==> config.mk <==
export PLATFORM = asap7
export DESIGN_NAME = bus_rr_arbiter_flat
export DESIGN_NICKNAME = d
export VERILOG_FILES = /design/src/rtl/bus_arb_pkg.sv /design/src/rtl/bus_rr_arbiter_if.sv /design/src/rtl/rr_picker.sv /design/src/rtl/bus_rr_arbiter.sv /design/src/flat_wrapper.sv
export SDC_FILE = /design/constraint.sdc
export NUM_CORES = 1
export LEC_CHECK = 0
export BUFFER_PORTS_ARGS = -buffer_cell BUFx3_ASAP7_75t_R
export CORE_ASPECT_RATIO = 1.5
export CORE_UTILIZATION = 36
export CORNER = TC
export CTS_CLUSTER_SIZE = 16
export DETAILED_ROUTE_END_ITERATION = 7
export PLACE_DENSITY = 0.77
export REMOVE_ABC_BUFFERS = 1
export SLEW_MARGIN = 5
export SYNTH_ARGS = -nofsm -noshare
export SYNTH_HDL_FRONTEND = slang
export SYNTH_SLANG_ARGS = --single-unit
==> constraint.sdc <==
# times in ps, capacitances in fF
create_clock -name clk -period 200 [get_ports clk]
set_input_delay 10 -clock clk [delete_from_list [all_inputs] [get_ports clk]]
set_output_delay 10 -clock clk [all_outputs]
set_load 10 [all_outputs]
==> src/rtl/bus_arb_pkg.sv <==
// +--------------------------------------------------------------------------+
// | bus_arb_pkg : shared types, widths and the destination-ID decoder for     |
// |               the round-robin broadcast-bus arbiter.                      |
// | Revision    : 1.0                                                         |
// +--------------------------------------------------------------------------+
`default_nettype none

package bus_arb_pkg;

  localparam int ID_W      = 8;
  localparam int MAX_PKT_W = 256;

  typedef enum logic [1:0] {
    IDLE = 2'd0,
    POP  = 2'd1,
    PUSH = 2'd2
  } arb_state_e;

  // Packets are zero-extended to MAX_PKT_W; msb is the packet's top bit index.
  function automatic logic [ID_W-1:0] dest_id(
    input logic [MAX_PKT_W-1:0] pkt,
    input logic [7:0]           msb
  );
    return pkt[msb -: ID_W];
  endfunction

endpackage

`default_nettype wire

==> src/rtl/bus_rr_arbiter_if.sv <==
// +--------------------------------------------------------------------------+
// | bus_rr_arbiter_if : FIFO-side handshake and shared bus of the arbiter.    |
// |                     master = arbiter side, slave = driver/FIFO side.      |
// | Revision          : 1.0                                                   |
// +--------------------------------------------------------------------------+
`default_nettype none

interface bus_rr_arbiter_if #(
  parameter int DRVRS   = 4,
  parameter int PCKG_SZ = 16
) ();

  localparam int IDX_W = $clog2(DRVRS);

  logic [DRVRS-1:0]              pndng;
  logic [DRVRS-1:0][PCKG_SZ-1:0] D_pop;
  logic [DRVRS-1:0]              pop;
  logic [DRVRS-1:0]              push;
  logic [PCKG_SZ-1:0]            D_push;
  logic [IDX_W-1:0]              gnt_id;
  logic                          busy;

  modport master (
    input  pndng, D_pop,
    output pop, push, D_push, gnt_id, busy
  );

  modport slave (
    output pndng, D_pop,
    input  pop, push, D_push, gnt_id, busy
  );

endinterface

`default_nettype wire

==> src/rtl/rr_picker.sv <==
// +--------------------------------------------------------------------------+
// | rr_picker : combinational rotate-priority selector; returns the first     |
// |             requester after ptr, wrapping at DRVRS-1 -> 0.                |
// | Revision  : 1.0                                                           |
// +--------------------------------------------------------------------------+
`default_nettype none

module rr_picker #(
  parameter int DRVRS = 4,
  parameter int IDX_W = $clog2(DRVRS)
) (
  input  logic [DRVRS-1:0] req,
  input  logic [IDX_W-1:0] ptr,
  output logic [IDX_W-1:0] gnt,
  output logic             valid
);

  localparam logic [IDX_W:0] N_W = (IDX_W+1)'(DRVRS);

  logic [IDX_W:0] cand;
  logic           found;

  // One extra bit keeps ptr+k from overflowing before the modulo fold.
  always_comb begin
    gnt   = '0;
    found = 1'b0;
    cand  = '0;
    for (int k = 1; k <= DRVRS; k++) begin
      cand = {1'b0, ptr} + (IDX_W+1)'(k);
      if (cand >= N_W) begin
        cand = cand - N_W;
      end
      if (!found && req[cand[IDX_W-1:0]]) begin
        gnt   = cand[IDX_W-1:0];
        found = 1'b1;
      end
    end
  end

  assign valid = |req;

endmodule

`default_nettype wire

==> src/rtl/bus_rr_arbiter.sv <==
// +--------------------------------------------------------------------------+
// | bus_rr_arbiter : round-robin scheduler sharing one broadcast bus among    |
// |                  DRVRS FIFO-backed requesters (IDLE -> POP -> PUSH).      |
// |                  Define BUS_ARB_ERR_EN to add the err invalid-ID pulse.   |
// | Revision       : 1.0                                                      |
// +--------------------------------------------------------------------------+
`default_nettype none

module bus_rr_arbiter
  import bus_arb_pkg::*;
#(
  parameter int              DRVRS     = 4,
  parameter int              PCKG_SZ   = 16,
  parameter logic [ID_W-1:0] BROADCAST = {ID_W{1'b1}}
) (
  input  logic             clk,
  input  logic             reset,
  bus_rr_arbiter_if.master bus
`ifdef BUS_ARB_ERR_EN
  ,
  output logic             err
`endif
);

  localparam int              IDX_W = $clog2(DRVRS);
  localparam logic [ID_W-1:0] N_ID  = ID_W'(DRVRS);

  arb_state_e         state_q, state_d;
  logic [IDX_W-1:0]   ptr_q, ptr_d;
  logic [IDX_W-1:0]   gnt_q, gnt_d;
  logic [PCKG_SZ-1:0] hold_q, hold_d;
  logic [IDX_W-1:0]   pick_idx;
  logic               pick_vld;
  logic [ID_W-1:0]    dest;
  logic               dest_uni;
  logic               dest_bc;
  logic [DRVRS-1:0]   pop_w;
  logic [DRVRS-1:0]   push_w;

  rr_picker #(
    .DRVRS (DRVRS),
    .IDX_W (IDX_W)
  ) u_picker (
    .req   (bus.pndng),
    .ptr   (ptr_q),
    .gnt   (pick_idx),
    .valid (pick_vld)
  );

  assign dest     = dest_id(MAX_PKT_W'(hold_q), 8'(PCKG_SZ - 1));
  assign dest_uni = (dest < N_ID);
  assign dest_bc  = (dest == BROADCAST);

  always_comb begin
    state_d = state_q;
    ptr_d   = ptr_q;
    gnt_d   = gnt_q;
    hold_d  = hold_q;
    pop_w   = '0;
    push_w  = '0;
    case (state_q)
      IDLE: begin
        if (pick_vld) begin
          gnt_d   = pick_idx;
          ptr_d   = pick_idx;
          state_d = POP;
        end
      end
      POP: begin
        pop_w[gnt_q] = 1'b1;
        hold_d       = bus.D_pop[gnt_q];
        state_d      = PUSH;
      end
      PUSH: begin
        // Unicast wins over broadcast so a loopback to g is honoured.
        if (dest_uni) begin
          push_w[dest[IDX_W-1:0]] = 1'b1;
        end else if (dest_bc) begin
          push_w        = '1;
          push_w[gnt_q] = 1'b0;
        end
        state_d = IDLE;
      end
      default: state_d = IDLE;
    endcase
  end

  always_ff @(posedge clk or negedge reset) begin
    if (!reset) begin
      state_q <= IDLE;
      ptr_q   <= IDX_W'(DRVRS - 1);
      gnt_q   <= '0;
      hold_q  <= '0;
    end else begin
      state_q <= state_d;
      ptr_q   <= ptr_d;
      gnt_q   <= gnt_d;
      hold_q  <= hold_d;
    end
  end

  assign bus.pop    = pop_w;
  assign bus.push   = push_w;
  assign bus.D_push = hold_q;
  assign bus.gnt_id = gnt_q;
  assign bus.busy   = (state_q != IDLE);

`ifdef BUS_ARB_ERR_EN
  assign err = (state_q == PUSH) && !dest_uni && !dest_bc;
`endif

  // A FIFO must not withdraw its head while it is being popped.
  a_pop_pending: assert property (
    @(posedge clk) disable iff (!reset) (state_q == POP) |-> bus.pndng[gnt_q]
  );

endmodule

`default_nettype wire

==> src/flat_wrapper.sv <==
// flat-port wrapper written by rule: the top's interface ports become plain ports
module bus_rr_arbiter_flat import bus_arb_pkg::*;
#(
  parameter int              DRVRS     = 4,
  parameter int              PCKG_SZ   = 16,
  parameter logic [ID_W-1:0] BROADCAST = {ID_W{1'b1}}
)
  (clk, reset, bus_pndng, bus_D_pop, bus_pop, bus_push, bus_D_push, bus_gnt_id, bus_busy);
  bus_rr_arbiter_if #(.DRVRS(DRVRS), .PCKG_SZ(PCKG_SZ)) bus_i ();
  input  logic clk;
  input  logic reset;
  input wire logic [$bits(bus_i.pndng)-1:0] bus_pndng;
  input wire logic [$bits(bus_i.D_pop)-1:0] bus_D_pop;
  output wire logic [$bits(bus_i.pop)-1:0] bus_pop;
  output wire logic [$bits(bus_i.push)-1:0] bus_push;
  output wire logic [$bits(bus_i.D_push)-1:0] bus_D_push;
  output wire logic [$bits(bus_i.gnt_id)-1:0] bus_gnt_id;
  output wire logic [$bits(bus_i.busy)-1:0] bus_busy;
  assign bus_i.pndng = bus_pndng;
  assign bus_i.D_pop = bus_D_pop;
  assign bus_pop = bus_i.pop;
  assign bus_push = bus_i.push;
  assign bus_D_push = bus_i.D_push;
  assign bus_gnt_id = bus_i.gnt_id;
  assign bus_busy = bus_i.busy;
  bus_rr_arbiter #(.DRVRS(DRVRS), .PCKG_SZ(PCKG_SZ), .BROADCAST(BROADCAST)) u_core (.clk(clk), .reset(reset), .bus(bus_i));
endmodule
==> results of run 1 <==
cell families (layout without fill, tap and decap cells):
logic type	after synthesis	count (layout)
buffers and inverters	39	200
AND/OR/NAND/NOR	56	56
AO/OA/AOI/OAI	64	64
other	1	22
flip-flops	22	22
power breakdown:
part | total (W) | internal, W | switching, W
Combinational | 0.00130 | 0.000669 | 0.000635
Sequential | 0.000270 | 0.000218 | 0.0000514
Clock | 0.0000712 | 0.0000323 | 0.0000390
synth_stat cells (2+ instances only):
cell         instances  area [µm²]
AO222x2             16        2.80
AND4x1               2       0.204
AND2x2              26        2.27
NAND2x1              2       0.175
AO32x1               5       0.583
AO21x2               8       0.816
AO21x1              28        2.45
BUFx2                4       0.292
INVx1               23        1.01
AND3x1               4       0.350
INVx2                5       0.292
DFFASRHQNx1         22        8.34
BUFx3                4       0.350
OAI21x1              4       0.467
NOR2x1              20        1.75
layer usage:
| metal | wire length [µm] | GRT usage (%) | vias to the layer above | share of wire [%] |
|---|---|---|---|---|
| M7 | 0 | 0 | - | 0 |
| M6 | 0 | 0 | 0 | 0 |
| M5 | 82 | 5.78 | 0 | 12 |
| M4 | 71 | 2.37 | 68 | 10 |
| M3 | 348 | 17.8 | 191 | 49 |
| M2 | 201 | 13.8 | 1282 | 29 |
| M1 | - | - | 985 | - |
registers in the layout, summed over array words and instances, names as in the netlist:
name	flops
u_core.bus.gnt_id	2
u_core.state_q	2
u_core.ptr_q	2
u_core.bus.D_push	16
metrics by stage:
| step | area (µm²) | util [%] | hold WS (ps) | TNS, ps |
|---|---|---|---|---|
| floorplan | 23.3 | - | -16.7 | -2216 |
| global placement | 37.5 | 59.0 | 18.3 | -450 |
| detailed placement | 37.5 | 59.0 | 18.2 | -480 |
| CTS | 42.5 | 66.9 | 0.466 | -1141 |
| global route | 43.8 | 68.9 | 0.0280 | -1353 |
| finish | 43.8 | 68.9 | 1.76 | -1189 |
area by class of cell:
type | instances | area [µm²]
multi-input combinational | 120 | 14.0
fill | 297 | 19.7
timing repair buffer | 168 | 16.6
tap | 72 | 2.10
inverter | 28 | 1.31
sequential | 22 | 8.34
tie | 22 | 0.962
clock buffer | 4 | 0.394
repair_timing:
item	CTS	global route
pin swaps	47	15
setup endpoints to repair	32	35
cloned	2	0
gates resized for setup	61	10
setup buffers	16	4
endpoints found under the hold margin	24	8
hold buffers	5	12
worst max-delay path by stage:
stage                                      startpoint     endpoint  slack [ps]  depth (start not counted)
global route        u_core.bus.D_push[10]$_DFFE_PN0P_  bus_push[0]         -92                          6
CTS                 u_core.bus.D_push[11]$_DFFE_PN0P_  bus_push[0]         -81                          6
detailed placement  u_core.bus.D_push[11]$_DFFE_PN0P_  bus_push[0]         -37                          6
global placement    u_core.bus.D_push[13]$_DFFE_PN0P_  bus_push[3]         -35                          6
floorplan            u_core.bus.gnt_id[0]$_DFFE_PN0P_  bus_push[1]        -112                          5
finish              u_core.bus.D_push[11]$_DFFE_PN0P_  bus_push[1]         -84                          6
worst max-delay path, stage by stage (launching register included):
cell and delay (ps):
DFFASRHQNx1 70, BUFx3 24, AND4x1 29, AND3x2 33
AO32x1 25, AND2x2 22, BUFx6f 22
==> run summary, run 1 <==
outcome - complete, but fails checks
failing checks - negative setup slack
HPWL Detailed - 530 µm
mean post-synth cell area - 0.130 µm²
top_reg_cell synth - DFFASRHQNx1
hold endpoint - u_core.bus.D_push[2]$_DFFE_PN0P_
Cell variety after synth - 24
DRT antenna net count - 0
share of cells above drive strength 1 - 64.0%
PortBufs - 96
R2R Path End - u_core.bus.D_push[11]$_DFFE_PN0P_
Adder-Cell Fraction of Synth Area - 0%
crit path kind - reg -> out
simple-gate share of the synthesized area - 21.8%
Worst-Skew Late Latency - 48 ps
critical path data arrival time - 274 ps
crit share post-route - 142%
Reg-to-Reg Start - u_core.bus.gnt_id[0]$_DFFE_PN0P_
initial DRC count - 55
Worst Tran Pin Value - 100 ps
xor/xnor share of the synthesized area - 0%
pin count of the biggest net entering global routing - 23
count of final setup violators - 31
NumNets Final - 435
Rel. slew slack - 68.7%
hold path cells - 3
area fraction in compound gates after synthesis - 32.2%
Vias/cell - 5.79
post-DR wirelength/cell - 1.62 µm
vias in the first global route - 2523
total power - 0.00164 W
die width - 8.61 µm
Area growth syn-to-layout - 85.5%
synthesized area - 23.6 µm²
HP Class - in -> reg
largest family of logic cells by synthesized area - compound AO/OA/AOI/OAI gates
Site Rows - 36
Worst Path Max Fanout - 4
Die ar. - 103 µm²
I/O pins - 97
post-synthesis sequential area ratio - 35.4%
# placed instances - 397
core area - 63.5 µm²
final worst slack - -84.1 ps
H-tree levels - 1
via count - 2526
RSZ-0062 raised after global routing - yes
R2R depth - 6
leak pwr - 39.9 nW
number of antenna diodes - 0
CTS tree - done
Starting Density - 37.1%
post-synthesis cell count - 182
Worst-path clk slew - 36 ps
startpoint types - flip-flop
CTS root buf - BUFx2
Non-Filler Instances - 436
CTS buffer count - 3
fin. max-slew vios - 0
pre-CTS setup slack - -36.7 ps
R2R Setup Slk - -43 ps
global placement routability congestion - 0.528
Synth async-reset ratio - 100%
Worst VDD drop - 8600 µV
DRC violation count after routing - 0
Seq cells post-synth - 22
Pre-antenna DRT Iters - 3
GRT Overall Usage - 8.11%
hold wc startpoint - bus_D_pop[18]
Sink Count - 22
Clock Skew - 4.18 ps
die extent in y - 11.9 µm
synth warn - 1
Max Fclk - 3520 MHz
Max clock buf depth - 2
final WL - 705 µm
Tmin final - 284 ps
CP Capture Type - primary output
Worst Path Required - 190 ps
grt total ovfl - 0
commonest non-fill, non-tap cells in the layout - BUFx3 (122), AO21x1 (28)
Power Density - 37600 nW/µm²
Max Cap Viol - 0
commonest non-fill, non-tap cell in the layout - BUFx3
Final Hold Vio Count - 0
first-pass GRT wire length - 1.05 mm
Note: power is estimated with default switching activity, not from simulation.
==> run 2, diff against run 1 <==
Settings changed: PLACE_DENSITY 0.77 to 0.68.
==> run summary, run 2 (synthesis results as in run 1) <==
Rel. slew slack - 67.5% (-1.3 points)
global placement routability congestion - 0.533 (+1.1%)
Max Cap Viol - 0 (unchanged)
total power - 0.00166 W (+1.0%)
CP Capture Type - primary output
leak pwr - 40.7 nW (+2.1%)
Min Hold Slack - 0.692 ps (-1.07 ps)
CTS root buf - BUFx2
Worst Path Required - 190 ps (about the same)
grt total ovfl - 0 (unchanged)
crit path kind - reg -> out
Site Rows - 36 (unchanged)
failing checks - negative setup slack
final worst slack - -89.0 ps (-4.92 ps)
HP Class - in -> reg
Post-Route Utilization - 69.7% (+0.73 points)
NumNets Final - 441 (+1.4%)
Worst-Skew Late Latency - 49 ps (about the same)
R2R Setup Slk - -60 ps (-17 ps)
Die ar. - 103 µm² (unchanged)
via count - 2498 (-1.1%)
wl on M2 - 201 µm (unchanged)
Max clock buf depth - 2 (unchanged)
Max Fclk - 3460 MHz (-1.7%)
M4 WL post-DR - 58 µm (-18%)
die width - 8.61 µm (unchanged)
count of final setup violators - 27 (-13%)
CP cell instances - BUFx3 -> AND4x1 -> AND3x2 -> AO32x1 -> AND2x2 -> BUFx6f
Worst-path clk slew - 39 ps (+3 ps)
crit share post-route - 144% (+2.5 points)
Final Hold Vio Count - 0 (unchanged)
pin count of the biggest net entering global routing - 23 (unchanged)
CTS buffer count - 3 (unchanged)
Placed Area - 37.4 µm² (-0.31%)
HPWL Detailed - 531 µm (+0.26%)
die extent in y - 11.9 µm (unchanged)
Area growth syn-to-layout - 87.5%
outcome - complete, but fails checks
DRC violation count after routing - 0 (unchanged)
slowest stage delay, CP - 70 ps (about the same)
Sink Count - 22 (unchanged)
CTS tree - done
commonest non-fill, non-tap cells in the layout - BUFx3 (118), AO21x1 (28), BUFx2 (26)
initial DRC count - 28 (-49%)
startpoint types - flip-flop
H-tree levels - 1 (unchanged)
Worst VDD drop - 7250 µV (-16%)
critical path data arrival time - 279 ps (+5 ps)
share of cells above drive strength 1 - 64.3% (+0.31 points)
Clock Skew - 4.11 ps (-0.0631 ps)
Pre-antenna DRT Iters - 3 (unchanged)
slowest CP cell - DFFASRHQNx1
RSZ-0062 raised after global routing - yes
M3 WL - 381 µm (+9.5%)
I/O pins - 97 (unchanged)
Largest register FFs - 16 (unchanged)
vias in the first global route - 2519 (-0.16%)
first-pass GRT wire length - 1.09 mm (+3.6%)
post-DR wirelength/cell - 1.62 µm (about the same)
Starting Density - 37.1% (unchanged)
fin. max-slew vios - 0 (unchanged)
Design Area, Final - 44.2 µm² (+1.1%)
Worst Path Max Fanout - 4 (unchanged)
GRT Overall Usage - 8.33% (+0.22 points)
PortBufs - 96 (unchanged)
Vias/cell - 5.65 (-2.5%)
number of antenna diodes - 0 (unchanged)
setup TNS - -1279 ps (-90.3 ps)
core area - 63.5 µm² (unchanged)
DRT antenna net count - 0 (unchanged)
Tmin final - 289 ps (+4.92 ps)
final WL - 714 µm (+1.3%)
Power Density - 37600 nW/µm² (about the same)
commonest non-fill, non-tap cell in the layout - BUFx3
Worst Tran Pin Value - 104 ps (+4.02 ps)
run 2: timing repair:
action,CTS,global route
setup buffers,17,10
gates cloned,2,0
hold endpoints to repair,31,8
hold buffers,14,9
resized for setup,55,26
pin swaps,32,30
setup endpoints to repair,28,35
run 2: path summary, 6_finish.rpt:
| check | cells past startpoint | startpoint | endpoint |
|---|---|---|---|
| min in group asynchronous | 4 | reset | u_core.bus.D_push[0]$_DFFE_PN0P_ |
| setup reg to reg | 7 | u_core.bus.gnt_id[0]$_DFFE_PN0P_ | u_core.bus.D_push[11]$_DFFE_PN0P_ |
| setup / recovery | 6 | u_core.bus.D_push[13]$_DFFE_PN0P_ | bus_push[2] |
| max in group asynchronous | 4 | reset | u_core.ptr_q[0]$_DFFE_PN1P_ |
| hold / removal | 3 | bus_D_pop[7] | u_core.bus.D_push[7]$_DFFE_PN0P_ |
| hold reg to reg | 2 | u_core.ptr_q[1]$_DFFE_PN1P_ | u_core.ptr_q[1]$_DFFE_PN1P_ |
run 2: through the flow:
stage                     std cells  setup WS (ps)
after CTS                       431          -86.1
after global routing            442          -95.4
final                           442          -89.0
after global placement          395          -36.0
after floorplan                 192           -112
after detailed placement        395          -39.2
run 2: worst max-delay path, delay by kind of cell, from the launching register on:
kind            cells  cell delay (ps)
simple gates        3               86
flops               1               70
buf+inv             2               46
compound gates      1               26
run 2: metal layers:
metal	GRT usage [%]	up-vias	part of all wire [%]
M1	-	997	-
M2	13.9	1264	28
M3	19.6	171	53
M4	2.09	66	8.1
M5	4.93	0	10
M6	0	0	0
M7	0	-	0
run 2: layout make-up:
cell class / instances / area [µm²]
inverters: 28 / 1.31
clock buffers: 3 / 0.219
tie cells: 22 / 0.962
clock inverters: 1 / 0.0729
fillers: 330 / 19.3
repair buffers: 174 / 17.7
well taps: 72 / 2.10
multi-input cells: 120 / 13.5
flip-flops and latches: 22 / 8.34
run 2: report_power, final:
part,switching [W],internal [W],total [W]
Combinational,0.000635,0.000697,0.00133
Sequential,0.0000518,0.000218,0.000270
Clock,0.0000418,0.0000177,0.0000595
Total,0.000729,0.000933,0.00166
==> run 3, diff against run 2 <==
Settings changed: CORE_MARGIN set to 0.75.
Clock period 200 ps to 239 ps, I/O delays scaled along.
==> run summary, run 3 (synthesis results as in run 1) <==
Vias/cell - 5.50 (-2.7%)
HPWL Detailed - 497 µm (-6.4%)
Worst-path clk slew - 40 ps (about the same)
M4 GRT Util - 1.77% (-0.32 points)
final worst slack - -47.4 ps (+41.5 ps)
R2R Path End - u_core.bus.D_push[12]$_DFFE_PN0P_
global routing usage on M2 - 13.9% (-0.019 points)
setup TNS - -277 ps (+1003 ps)
R2R Setup Slk - -3 ps (+58 ps)
DRC violation count after routing - 0 (unchanged)
core area - 64.0 µm² (+0.83%)
DRT antenna net count - 0 (unchanged)
CP Capture Type - primary output
worst setup path endpoint - bus_push[2]
CTS root buf - BUFx2
Power Density - 29900 nW/µm² (-20%)
count of final setup violators - 11 (-59%)
Worst Tran Pin Value - 101 ps (-2.61 ps)
Non-Filler Instances - 417 (-5.7%)
Clock Skew - 5.17 ps (+1.06 ps)
crit path kind - reg -> out
Register Area - 8.34 µm² (unchanged)
global placement routability congestion - 0.513 (-3.7%)
pre-CTS setup slack - -2.89 ps (+36.3 ps)
Final Hold Vio Count - 0 (unchanged)
leak pwr - 32.9 nW (-19%)
CP Buf/Inv Count - 2 (unchanged)
fillcell total - 371 (+12%)
first-pass GRT wire length - 964 µm (-11%)
Sink Count - 22 (unchanged)
CTS tree - done
vias in the first global route - 2397 (-4.8%)
RSZ-0062 raised after global routing - yes
Reg-to-Reg Start - u_core.bus.gnt_id[0]$_DFFE_PN0P_
outcome - complete, but fails checks
fin. max-slew vios - 0 (unchanged)
final WL - 594 µm (-17%)
startpoint types - flip-flop
Area growth syn-to-layout - 67.2%
CP cell instances - INVx2 -> AND4x1 -> AND5x2 -> AO32x1 -> AND2x2 -> BUFx6f
R2R depth - 6 (-1)
Starting Density - 36.8% (-0.30 points)
crit path launch - u_core.bus.D_push[13]$_DFFE_PN0P_
die width - 8.11 µm (-5.8%)
slowest CP cell - DFFASRHQNx1
Min Hold Slack - 1.94 ps (+1.25 ps)
post-DR wirelength/cell - 1.42 µm (-12%)
share of cells above drive strength 1 - 61.4% (-2.9 points)
via count - 2292 (-8.2%)
Largest register FFs - 16 (unchanged)
total power - 0.00118 W (-29%)
die extent in y - 11.4 µm (-4.2%)
grt total ovfl - 0 (unchanged)
Tmin final - 286 ps
PortBufs - 96 (unchanged)
commonest non-fill, non-tap cells in the layout - BUFx3 (119), AO21x1 (28), AND2x2 (24)
I/O pins - 97 (unchanged)
crit share post-route - 120%
busiest layer in global routing - M3
NumNets Final - 416 (-5.7%)
Max Fclk - 3490 MHz
HP Class - in -> reg
Max clock buf depth - 2 (unchanged)
WP depth - 6 (unchanged)
slowest stage delay, CP - 71 ps (about the same)
Die ar. - 92.6 µm² (-9.8%)
GRT Overall Usage - 7.98% (-0.35 points)
pin count of the biggest net entering global routing - 23 (unchanged)
CTS buffer count - 3 (unchanged)
critical path data arrival time - 275 ps (-4 ps)
commonest non-fill, non-tap cell in the layout - BUFx3
hold path cells - 3 (unchanged)
Site Rows - 36 (unchanged)
M3 GRT Util - 17.3% (-2.2 points)
CP top delay family - simple AND/OR/NAND/NOR gates
H-tree levels - 1 (unchanged)
Worst Path Max Fanout - 4 (unchanged)
number of antenna diodes - 0 (unchanged)
area of the multi-input gates - 12.9 µm² (-4.3%)
# placed instances - 387 (-2.0%)
initial DRC count - 27 (-3.6%)
Worst Path Required - 227 ps (+37 ps)
Rel. slew slack - 68.3% (+0.82 points)
Max Cap Viol - 0 (unchanged)
Worst VDD drop - 6270 µV (-14%)
Worst-Skew Late Latency - 49 ps (about the same)
failing checks - negative setup slack
Pre-antenna DRT Iters - 3 (unchanged)
==> run 3: cell count changes in the layout (fill, tap and decap cells not counted), sizes merged <==
cell / before / now
BUF: 177 / 152
==> run 3: how the worst min path moves through the flow <==
stage / slack (ps) / startpoint / endpoint
6_report: 2 / bus_D_pop[9] / u_core.bus.D_push[9]$_DFFE_PN0P_
3_3_place_gp: 20 / reset / u_core.bus.D_push[0]$_DFFE_PN0P_
4_1_cts: 0.2 / bus_D_pop[5] / u_core.bus.D_push[5]$_DFFE_PN0P_
2_1_floorplan: -15 / reset / u_core.ptr_q[0]$_DFFE_PN1P_
3_5_place_dp: 20 / reset / u_core.bus.D_push[0]$_DFFE_PN0P_
5_1_grt: 0.03 / bus_D_pop[14] / u_core.bus.D_push[14]$_DFFE_PN0P_
==> run 3: tightest hold or removal path: cells and delay by family <==
| family | cells | cell delay [ps] |
|---|---|---|
| AOI/OAI and AO/OA | 2 | 47 |
| buffers and inverters | 1 | 14 |
==> run 3: cell type report <==
type | instances | share of cell area, %
clock buffer | 3 | 0.554
clock inverter | 1 | 0.185
inverter | 28 | 3.29
multi-input combinational | 120 | 32.8
sequential | 22 | 21.1
tap | 72 | 5.32
tie | 22 | 2.44
timing repair buffer | 149 | 34.3
==> run 3: power breakdown <==
part / leakage, nW / internal, W / switching, W / total (W)
clock: 0.281 / 0.0000148 / 0.0000349 / 0.0000498
combinational: 28.9 / 0.000428 / 0.000472 / 0.000900
sequential: 3.72 / 0.000182 / 0.0000477 / 0.000230
==> run 3: repair_timing <==
action | CTS | global route
hold endpoints to repair | 29 | 5
hold buffers | 10 | 6
pin swaps | 9 | 1
gates cloned | 0 | 0
gates resized for setup | 19 | 7
setup buffers | 9 | 3
setup endpoints to repair | 8 | 20
==> run 3: routing by layer <==
metal	part of all wire, %	routed length [µm]	up-vias
M1	-	-	947
M2	31	186	1133
M3	51	305	140
M4	6.4	38	72
M5	11	64	0
M6	0	0	0
M7	0	0	-
==> run 3: stage by stage <==
stage          util (%)  instance area (µm²)
5_1_grt            61.6                 39.5
6_report           61.6                 39.5
3_5_place_dp       56.8                 36.4
4_1_cts            60.6                 38.8
2_1_floorplan         -                 23.3
3_3_place_gp       56.8                 36.4
